==> src/rtl/fpu_pkg.sv <==
// Shared RV32F dispatch definitions: opcode/funct constants, error codes,
// FSM state encoding, op-select payload and small decode helpers.
package fpu_pkg;

    localparam int unsigned XLEN      = 32;
    localparam int unsigned FREG_AW   = 5;
    localparam int unsigned NUM_FREGS = 32;

    // RV32F major opcodes and function fields
    localparam logic [6:0] OPC_FLW    = 7'b0000111;
    localparam logic [6:0] OPC_FSW    = 7'b0100111;
    localparam logic [6:0] OPC_OP_FP  = 7'b1010011;
    localparam logic [2:0] F3_WORD    = 3'b010;
    localparam logic [6:0] F7_FADD_S  = 7'b0000000;
    localparam logic [6:0] F7_FMUL_S  = 7'b0001000;
    localparam logic [6:0] F7_FDIV_S  = 7'b0001100;

    // Completion status reported alongside instr_done
    localparam logic [1:0] ERR_OK      = 2'd0;
    localparam logic [1:0] ERR_ILLEGAL = 2'd1;
    localparam logic [1:0] ERR_TIMEOUT = 2'd2;

    typedef enum logic [1:0] {
        ST_IDLE  = 2'd0,
        ST_ISSUE = 2'd1,
        ST_WAIT  = 2'd2,
        ST_RESP  = 2'd3
    } state_e;

    typedef enum logic [2:0] {
        FOP_ILL  = 3'd0,
        FOP_FLW  = 3'd1,
        FOP_FSW  = 3'd2,
        FOP_FADD = 3'd3,
        FOP_FMUL = 3'd4,
        FOP_FDIV = 3'd5
    } fop_e;

    // One-hot op select presented to the FPU
    typedef struct packed {
        logic flw;
        logic fsw;
        logic fadd;
        logic fmul;
        logic fdiv;
    } fpu_sel_t;

    // Classify an instruction word; the rounding-mode field is ignored
    function automatic fop_e decode_op(input logic [XLEN-1:0] iw);
        fop_e op;
        op = FOP_ILL;
        case (iw[6:0])
            OPC_FLW:   if (iw[14:12] == F3_WORD) op = FOP_FLW;
            OPC_FSW:   if (iw[14:12] == F3_WORD) op = FOP_FSW;
            OPC_OP_FP: begin
                case (iw[31:25])
                    F7_FADD_S: op = FOP_FADD;
                    F7_FMUL_S: op = FOP_FMUL;
                    F7_FDIV_S: op = FOP_FDIV;
                    default:   op = FOP_ILL;
                endcase
            end
            default:   op = FOP_ILL;
        endcase
        return op;
    endfunction

    // Sign-extended load/store offset; zero for register-register ops
    function automatic logic [XLEN-1:0] decode_imm(input logic [XLEN-1:0] iw, input fop_e op);
        logic [XLEN-1:0] imm;
        imm = '0;
        if (op == FOP_FLW) imm = {{20{iw[31]}}, iw[31:20]};
        else if (op == FOP_FSW) imm = {{20{iw[31]}}, iw[31:25], iw[11:7]};
        return imm;
    endfunction

    // The attached FPU only completes loads, stores and adds
    function automatic logic op_issuable(input fop_e op);
        return (op == FOP_FLW) || (op == FOP_FSW) || (op == FOP_FADD);
    endfunction

    function automatic fpu_sel_t op_to_sel(input fop_e op);
        fpu_sel_t sel;
        sel      = '0;
        sel.flw  = (op == FOP_FLW);
        sel.fsw  = (op == FOP_FSW);
        sel.fadd = (op == FOP_FADD);
        sel.fmul = (op == FOP_FMUL);
        sel.fdiv = (op == FOP_FDIV);
        return sel;
    endfunction

endpackage

==> src/rtl/fpu_regfile.sv <==
// 32x32 floating-point register file.
// Ports: clk/rst_n; write port (we, waddr, wdata); two read ports captured into
// registers on rd_cap and zeroed on rd_clr (rdata1/rdata2); combinational debug
// read (dbg_addr -> dbg_data_c).
module fpu_regfile
    import fpu_pkg::*;
(
    input  logic               clk,
    input  logic               rst_n,
    input  logic               we,
    input  logic [FREG_AW-1:0] waddr,
    input  logic [XLEN-1:0]    wdata,
    input  logic               rd_cap,
    input  logic               rd_clr,
    input  logic [FREG_AW-1:0] raddr1,
    input  logic [FREG_AW-1:0] raddr2,
    output logic [XLEN-1:0]    rdata1,
    output logic [XLEN-1:0]    rdata2,
    input  logic [FREG_AW-1:0] dbg_addr,
    output logic [XLEN-1:0]    dbg_data_c
);

    logic [XLEN-1:0] regs_q [NUM_FREGS];

    // Storage; f0 is an ordinary writable register
    always_ff @(posedge clk or negedge rst_n) begin
        if (!rst_n) begin
            for (int i = 0; i < int'(NUM_FREGS); i++) regs_q[i] <= '0;
        end else if (we) begin
            regs_q[waddr] <= wdata;
        end
    end

    // Operand capture; clear takes priority so the FPU bus idles at zero
    always_ff @(posedge clk or negedge rst_n) begin
        if (!rst_n) begin
            rdata1 <= '0;
            rdata2 <= '0;
        end else if (rd_clr) begin
            rdata1 <= '0;
            rdata2 <= '0;
        end else if (rd_cap) begin
            rdata1 <= regs_q[raddr1];
            rdata2 <= regs_q[raddr2];
        end
    end

    assign dbg_data_c = regs_q[dbg_addr];

endmodule

==> src/rtl/fpu_dispatch.sv <==
// RV32F dispatcher in front of the FPU execution unit: decodes FLW/FSW/FADD.S
// (FMUL.S/FDIV.S recognised but rejected), reads operands from the FP register
// file, issues one op at a time, waits for completion with a watchdog and
// writes the result back.
// Ports: instr_valid/instr_word/int_rs1_data/instr_ready from the core;
// instr_done/instr_err status back; fpu_enabled strobe, one-hot fpu_instr_*
// select and fpu_reg_rs1/fpu_freg_rs1/fpu_freg_rs2/fpu_imm operands to the FPU;
// fpu_completed/fpu_result from the FPU; dbg_freg_addr/dbg_freg_data debug read.
module fpu_dispatch
    import fpu_pkg::*;
#(
    parameter int unsigned TIMEOUT_CYCLES = 1024,
    parameter int unsigned CNT_W          = 11
) (
    input  logic        clk,
    input  logic        rst_n,
    input  logic        instr_valid,
    input  logic [31:0] instr_word,
    input  logic [31:0] int_rs1_data,
    output logic        instr_ready,
    output logic        instr_done,
    output logic [1:0]  instr_err,
    output logic        fpu_enabled,
    output logic        fpu_instr_flw,
    output logic        fpu_instr_fsw,
    output logic        fpu_instr_fadd,
    output logic        fpu_instr_fdiv,
    output logic        fpu_instr_fmul,
    output logic [31:0] fpu_reg_rs1,
    output logic [31:0] fpu_freg_rs1,
    output logic [31:0] fpu_freg_rs2,
    output logic [31:0] fpu_imm,
    input  logic        fpu_completed,
    input  logic [31:0] fpu_result,
    input  logic [4:0]  dbg_freg_addr,
    output logic [31:0] dbg_freg_data
);

    localparam logic [CNT_W-1:0] CNT_LAST = CNT_W'(TIMEOUT_CYCLES - 1);

    state_e             state_q, state_d;
    logic [CNT_W-1:0]   cnt_q, cnt_d;
    fop_e               op_q, op_d;
    logic [FREG_AW-1:0] rd_q, rd_d;
    fpu_sel_t           sel_q, sel_d;
    logic               ready_d, done_d, enable_d;
    logic [1:0]         err_d;
    logic [XLEN-1:0]    base_d, imm_d;

    fop_e               dec_op_c;
    logic [FREG_AW-1:0] raddr1_c;
    logic               rf_cap_c, rf_clr_c, rf_we_c;

    assign dec_op_c = decode_op(instr_word);
    // FSW store data sits in the rs2 field but travels on fpu_freg_rs1
    assign raddr1_c = (dec_op_c == FOP_FSW) ? instr_word[24:20] : instr_word[19:15];

    fpu_regfile u_regfile (
        .clk        (clk),
        .rst_n      (rst_n),
        .we         (rf_we_c),
        .waddr      (rd_q),
        .wdata      (fpu_result),
        .rd_cap     (rf_cap_c),
        .rd_clr     (rf_clr_c),
        .raddr1     (raddr1_c),
        .raddr2     (instr_word[24:20]),
        .rdata1     (fpu_freg_rs1),
        .rdata2     (fpu_freg_rs2),
        .dbg_addr   (dbg_freg_addr),
        .dbg_data_c (dbg_freg_data)
    );

    // Next state and next registered-output values
    always_comb begin
        state_d  = state_q;
        cnt_d    = cnt_q;
        op_d     = op_q;
        rd_d     = rd_q;
        sel_d    = sel_q;
        ready_d  = instr_ready;
        done_d   = 1'b0;
        err_d    = ERR_OK;
        enable_d = 1'b0;
        base_d   = fpu_reg_rs1;
        imm_d    = fpu_imm;
        rf_cap_c = 1'b0;
        rf_clr_c = 1'b0;
        rf_we_c  = 1'b0;
        case (state_q)
            ST_IDLE: begin
                if (instr_valid) begin
                    op_d    = dec_op_c;
                    rd_d    = instr_word[11:7];
                    ready_d = 1'b0;
                    if (op_issuable(dec_op_c)) begin
                        state_d  = ST_ISSUE;
                        enable_d = 1'b1;
                        sel_d    = op_to_sel(dec_op_c);
                        base_d   = int_rs1_data;
                        imm_d    = decode_imm(instr_word, dec_op_c);
                        rf_cap_c = 1'b1;
                    end else begin
                        state_d = ST_RESP;
                        done_d  = 1'b1;
                        err_d   = ERR_ILLEGAL;
                    end
                end
            end
            ST_ISSUE: begin
                state_d = ST_WAIT;
                cnt_d   = '0;
            end
            ST_WAIT: begin
                // Completion on the expiry cycle still counts as success
                if (fpu_completed || (cnt_q == CNT_LAST)) begin
                    state_d  = ST_RESP;
                    done_d   = 1'b1;
                    err_d    = fpu_completed ? ERR_OK : ERR_TIMEOUT;
                    rf_we_c  = fpu_completed && ((op_q == FOP_FLW) || (op_q == FOP_FADD));
                    sel_d    = '0;
                    base_d   = '0;
                    imm_d    = '0;
                    rf_clr_c = 1'b1;
                end else begin
                    cnt_d = cnt_q + CNT_W'(1);
                end
            end
            ST_RESP: begin
                state_d = ST_IDLE;
                ready_d = 1'b1;
            end
            default: begin
                state_d = ST_IDLE;
                ready_d = 1'b1;
                sel_d   = '0;
                base_d  = '0;
                imm_d   = '0;
            end
        endcase
    end

    // State and output registers
    always_ff @(posedge clk or negedge rst_n) begin
        if (!rst_n) begin
            state_q     <= ST_IDLE;
            cnt_q       <= '0;
            op_q        <= FOP_ILL;
            rd_q        <= '0;
            sel_q       <= '0;
            instr_ready <= 1'b1;
            instr_done  <= 1'b0;
            instr_err   <= ERR_OK;
            fpu_enabled <= 1'b0;
            fpu_reg_rs1 <= '0;
            fpu_imm     <= '0;
        end else begin
            state_q     <= state_d;
            cnt_q       <= cnt_d;
            op_q        <= op_d;
            rd_q        <= rd_d;
            sel_q       <= sel_d;
            instr_ready <= ready_d;
            instr_done  <= done_d;
            instr_err   <= err_d;
            fpu_enabled <= enable_d;
            fpu_reg_rs1 <= base_d;
            fpu_imm     <= imm_d;
        end
    end

    assign fpu_instr_flw  = sel_q.flw;
    assign fpu_instr_fsw  = sel_q.fsw;
    assign fpu_instr_fadd = sel_q.fadd;
    assign fpu_instr_fmul = sel_q.fmul;
    assign fpu_instr_fdiv = sel_q.fdiv;

endmodule

==> config.mk <==
export PLATFORM = asap7
export DESIGN_NAME = fpu_dispatch
export DESIGN_NICKNAME = d
export VERILOG_FILES = /design/src/rtl/fpu_pkg.sv /design/src/rtl/fpu_regfile.sv /design/src/rtl/fpu_dispatch.sv
export SDC_FILE = /design/constraint.sdc
export NUM_CORES = 2
export LEC_CHECK = 0
export BUFFER_PORTS_ARGS = -buffer_cell BUFx2_ASAP7_75t_R
export CAP_MARGIN = 40
export CELL_PAD_IN_SITES_DETAIL_PLACEMENT = 0
export CELL_PAD_IN_SITES_GLOBAL_PLACEMENT = 2
export CORE_MARGIN = 1
export CORE_UTILIZATION = 30
export CORNER = BC
export CTS_CLUSTER_SIZE = 8
export DETAILED_ROUTE_END_ITERATION = 8
export GPL_TIMING_DRIVEN = 0
export PLACE_DENSITY = 0.67
export SLEW_MARGIN = 20
export SYNTH_ARGS = -nofsm -noshare
export SYNTH_HDL_FRONTEND = slang
export SYNTH_SLANG_ARGS = --single-unit
==> constraint.sdc <==
# times in ps, capacitances in fF
create_clock -name clk -period 360 [get_ports clk]
set_input_delay 72 -clock clk [delete_from_list [all_inputs] [get_ports clk]]
set_output_delay 72 -clock clk [all_outputs]
set_load 1 [all_outputs]
==> flow_summary_export.csv <==
group,metric,value,unit
sta,finalWorstSetupSlack,-51.18,ps
yosys,ys_seq_elements,1162,
cts,htree_levels,4,
sta,rsz0062_at_grt,"true",
critical_path,cp.depth,10,
global_routing,grt-ovfl-total,0,
critical_path,cp_cell_sequence,"BUFx12f, BUFx6f, BUFx12f, BUFx2, OA211x2, OR3x1, OA211x2, OR3x1, OA21x2, BUFx3",
finish,layout.cells.most_common_list,"1594 x AO21x1, 1424 x BUFx2, 1192 x NOR2x1",
die,coreArea,3999,sq um
routing,vias,132252,
global_routing,grt_pass1_wl,100700,um
sta,maxSlewHeadroom,-1.919,%
sta,worst_slew_pin_slew,326.1,ps
cts,clk_pin_slew,9,ps
critical_path,cp_num_buf_inv,5,
power_and_ir_drop,peakVddDrop,8.105,mV
critical_path,slowest_delay,34,ps
global_routing,grt_max_degree,100,
critical_path,worst_ep_arrival_time,339,ps
cts,clock_latency,111,ps
critical_path,critPathSlowestCell,"OA211x2",
place,io_buffer_count,269,
die,rows,234,
cts,cts_buffer_depth,4,
yosys,netlist_area,1204,sq um
global_routing,grt_pass1_vias,98134,
critical_path,r2r-end,"u_regfile.regs_q[764]",
sta,fmax,2.432,GHz
die,die_height,65.34,um
sta,worst_clock_skew,17.79,ps
cts,cts_tree,"built",
yosys,yosysSeqAreaShare,36.60,%
critical_path,crit_fanout,10,
place,dp_hpwl,63220,um
sta,fin_tns_setup,-2200,ps
worst_hold_path,hold_class,"input pin to asynchronous set/reset pin",
critical_path,path_class,"input pin to output port",
critical_path,cp-start-kind,"input pin",
finish,drive_gt1_share,31.33,%
sta,final_hold_viol_count,0,
critical_path,path_delay_family,"buffers and inverters",
routing,drt-total-wl,83390,um
critical_path,reg2reg_depth,8,
critical_path,reg2reg_from,"state_q[1]",
run_status,status,"finished, violations left",
routing,avgRoutedWirePerCell,6.590,um
power_and_ir_drop,cellLeakagePower,821.9,nW
sta,drv_slew,12,
place,place_inst,11883,
place,gp_congestion,0.8110,
cts,cts_num_sinks,1162,
finish,final_common_cell,"AO21x1",
finish,n_antenna_cell,0,
global_routing,globalRouteTotalUtil,22.10,%
critical_path,crit_path_end_kind,"output port",
flow_run,cap_violations,0,
routing,postRouteAntennaNets,0,
power_and_ir_drop,power_density,22220,nW/um^2
die,io_pins,275,
cts,root_buffer,"BUFx16f",
die,start_util,30.10,%
sta,post-route-min-period,411.2,ps
finish,fin_cells,12655,
run_status,violations,"slew limit, setup timing",
finish,ff_latch_area,440.5,sq um
routing,viasPerCell,10.45,
sta,fin_crit_sh,114.2,%
yosys,avgSynthCellArea,0.1236,sq um
finish,area_delta_synth_final,19.53,%
critical_path,critPathRequiredTime,288,ps
yosys,yosys_warnings,1,
yosys,synth.distinct_cells,32,
finish,multi_input_area,650.2,sq um
finish,final_nets,12046,
yosys,syn_inst,9734,
routing,drc_errors,0,
cts,cts_buffers,167,
routing,firstDrtPassIters,8,
die,die_w,65.34,um
critical_path,r2r_setup_slack,10,ps
sta,setup_viol,162,
routing,drtIter0Drc,4691,
die,die_area,4269,sq um
finish,fillerInstances,19972,
what timing repair did:
item / 4_1_cts / 5_1_grt
gates resized for setup: 192 / 266
pin swaps: 19 / 34
hold buffers: 291 / 3
setup buffers: 202 / 83
endpoints found under the hold margin: 255 / 37
cloned: 0 / 12
setup endpoints to repair: 47 / 362
worst register-to-register path, delay by kind of cell (launching register included):
kind            cells  stage delay, ps
compound gates      1              29
flops               1              55
simple gates        4             129
buf+inv             3             119
how the worst max path moves through the flow:
stage                                     start                    end  slack (ps)
after floorplan                dbg_freg_addr[1]      dbg_freg_data[14]          21
after global placement                    rst_n  u_regfile.regs_q[621]       -1499
after detailed placement          instr_word[1]   u_regfile.rdata1[15]        -129
after CTS                 u_regfile.regs_q[501]      dbg_freg_data[21]         -55
after global routing           dbg_freg_addr[1]      dbg_freg_data[11]         -41
final                          dbg_freg_addr[1]       dbg_freg_data[9]         -51
flip-flops by register name, indices dropped and copies added, names as in the netlist:
register and cells:
instr_done 1, instr_err 2, fpu_instr_fdiv 1, state_q 2, fpu_instr_fadd 1, cnt_q 11, fpu_enabled 1, rd_q 5
op_q 2, u_regfile.regs_q 1024, fpu_instr_fsw 1, fpu_reg_rs1 32, fpu_imm 12, u_regfile.rdata2 32, instr_ready 1, u_regfile.rdata1 32
fpu_instr_fmul 1, fpu_instr_flw 1
routing by layer:
metal | share of wire, % | vias up | track usage, % | wire length (um)
M1 | - | 37080 | - | -
M2 | 29 | 73846 | 41.93 | 23820
M3 | 42 | 17568 | 40.45 | 35420
M4 | 19 | 3357 | 15.12 | 15660
M5 | 9.3 | 331 | 12.00 | 7722
M6 | 0.49 | 70 | 0.3030 | 410
M7 | 0.43 | - | 0.6110 | 359
kinds of logic (layout without fill, tap and decap cells):
group,after synthesis,in the layout,synth area share (%)
simple gates,3257,3257,23.88
buf+inv,1866,2922,9.444
compound gates,3446,3446,30.05
xor+xnor,2,2,0.02665
flops,1162,1162,36.60
other cells,1,1162,0.003634
cell usage after synthesis:
cell type	count	area (sq um)
AOI21x1	47	5.482
INVx1	805	35.21
NOR2x1	1195	104.5
AND3x1	335	29.31
AND4x1	53	5.409
AOI22x1	1	0.1458
OR4x1	37	3.776
AO221x1	130	18.95
BUFx6f	5	0.7290
OR3x1	534	46.71
NAND3x1	1	0.1604
OA211x2	1086	126.7
AO21x2	1	0.1021
OA33x2	59	8.602
AOI211x1	30	5.249
BUFx12f	2	0.5249
OR5x1	4	0.4666
BUFx2	1029	75.01
OA21x2	243	24.80
AO21x1	1615	141.3
AND5x2	1	0.2916
TIEHIx1	1	0.04374
OR2x2	10	0.8748
BUFx3	25	2.187
DFFASRHQNx1	1162	440.5
AO31x2	26	6.065
AO32x1	158	18.43
AND5x1	26	3.033
AND2x2	138	12.07
NAND2x1	923	80.74
XOR2x2	2	0.3208
OAI21x1	50	5.832
area by class of cell:
type / instances / area share [%]
clock buffers: 168 / 4.970
multi-input cells: 6705 / 45.20
repair buffers: 877 / 5.281
flip-flops and latches: 1162 / 30.62
clock inverters: 11 / 0.2949
tie cells: 1162 / 3.533
plain buffers: 1061 / 6.202
inverters: 805 / 2.475
well taps: 704 / 1.427
through the flow:
step	hold slack [ps]	area [sq um]	util [%]	worst slack, ps	total power, mW
4_1_cts	0.05676	1418	35.46	-55.14	31.10
6_report	15.67	1439	35.98	-51.18	31.96
5_1_grt	6.213	1439	35.98	-41.23	32.22
2_1_floorplan	36.83	1254	-	21.50	18.56
3_3_place_gp	38.39	1294	32.37	-1499	22.16
3_5_place_dp	38.91	1299	32.50	-128.7	21.67
power breakdown:
part	internal [mW]	switching (mW)	leakage [nW]
sequential	7.74	3.11	142
clock	6.08	2.52	77.0
combinational	6.34	6.15	603
total	20.2	11.8	822
Power figures use the tool's default switching activity.
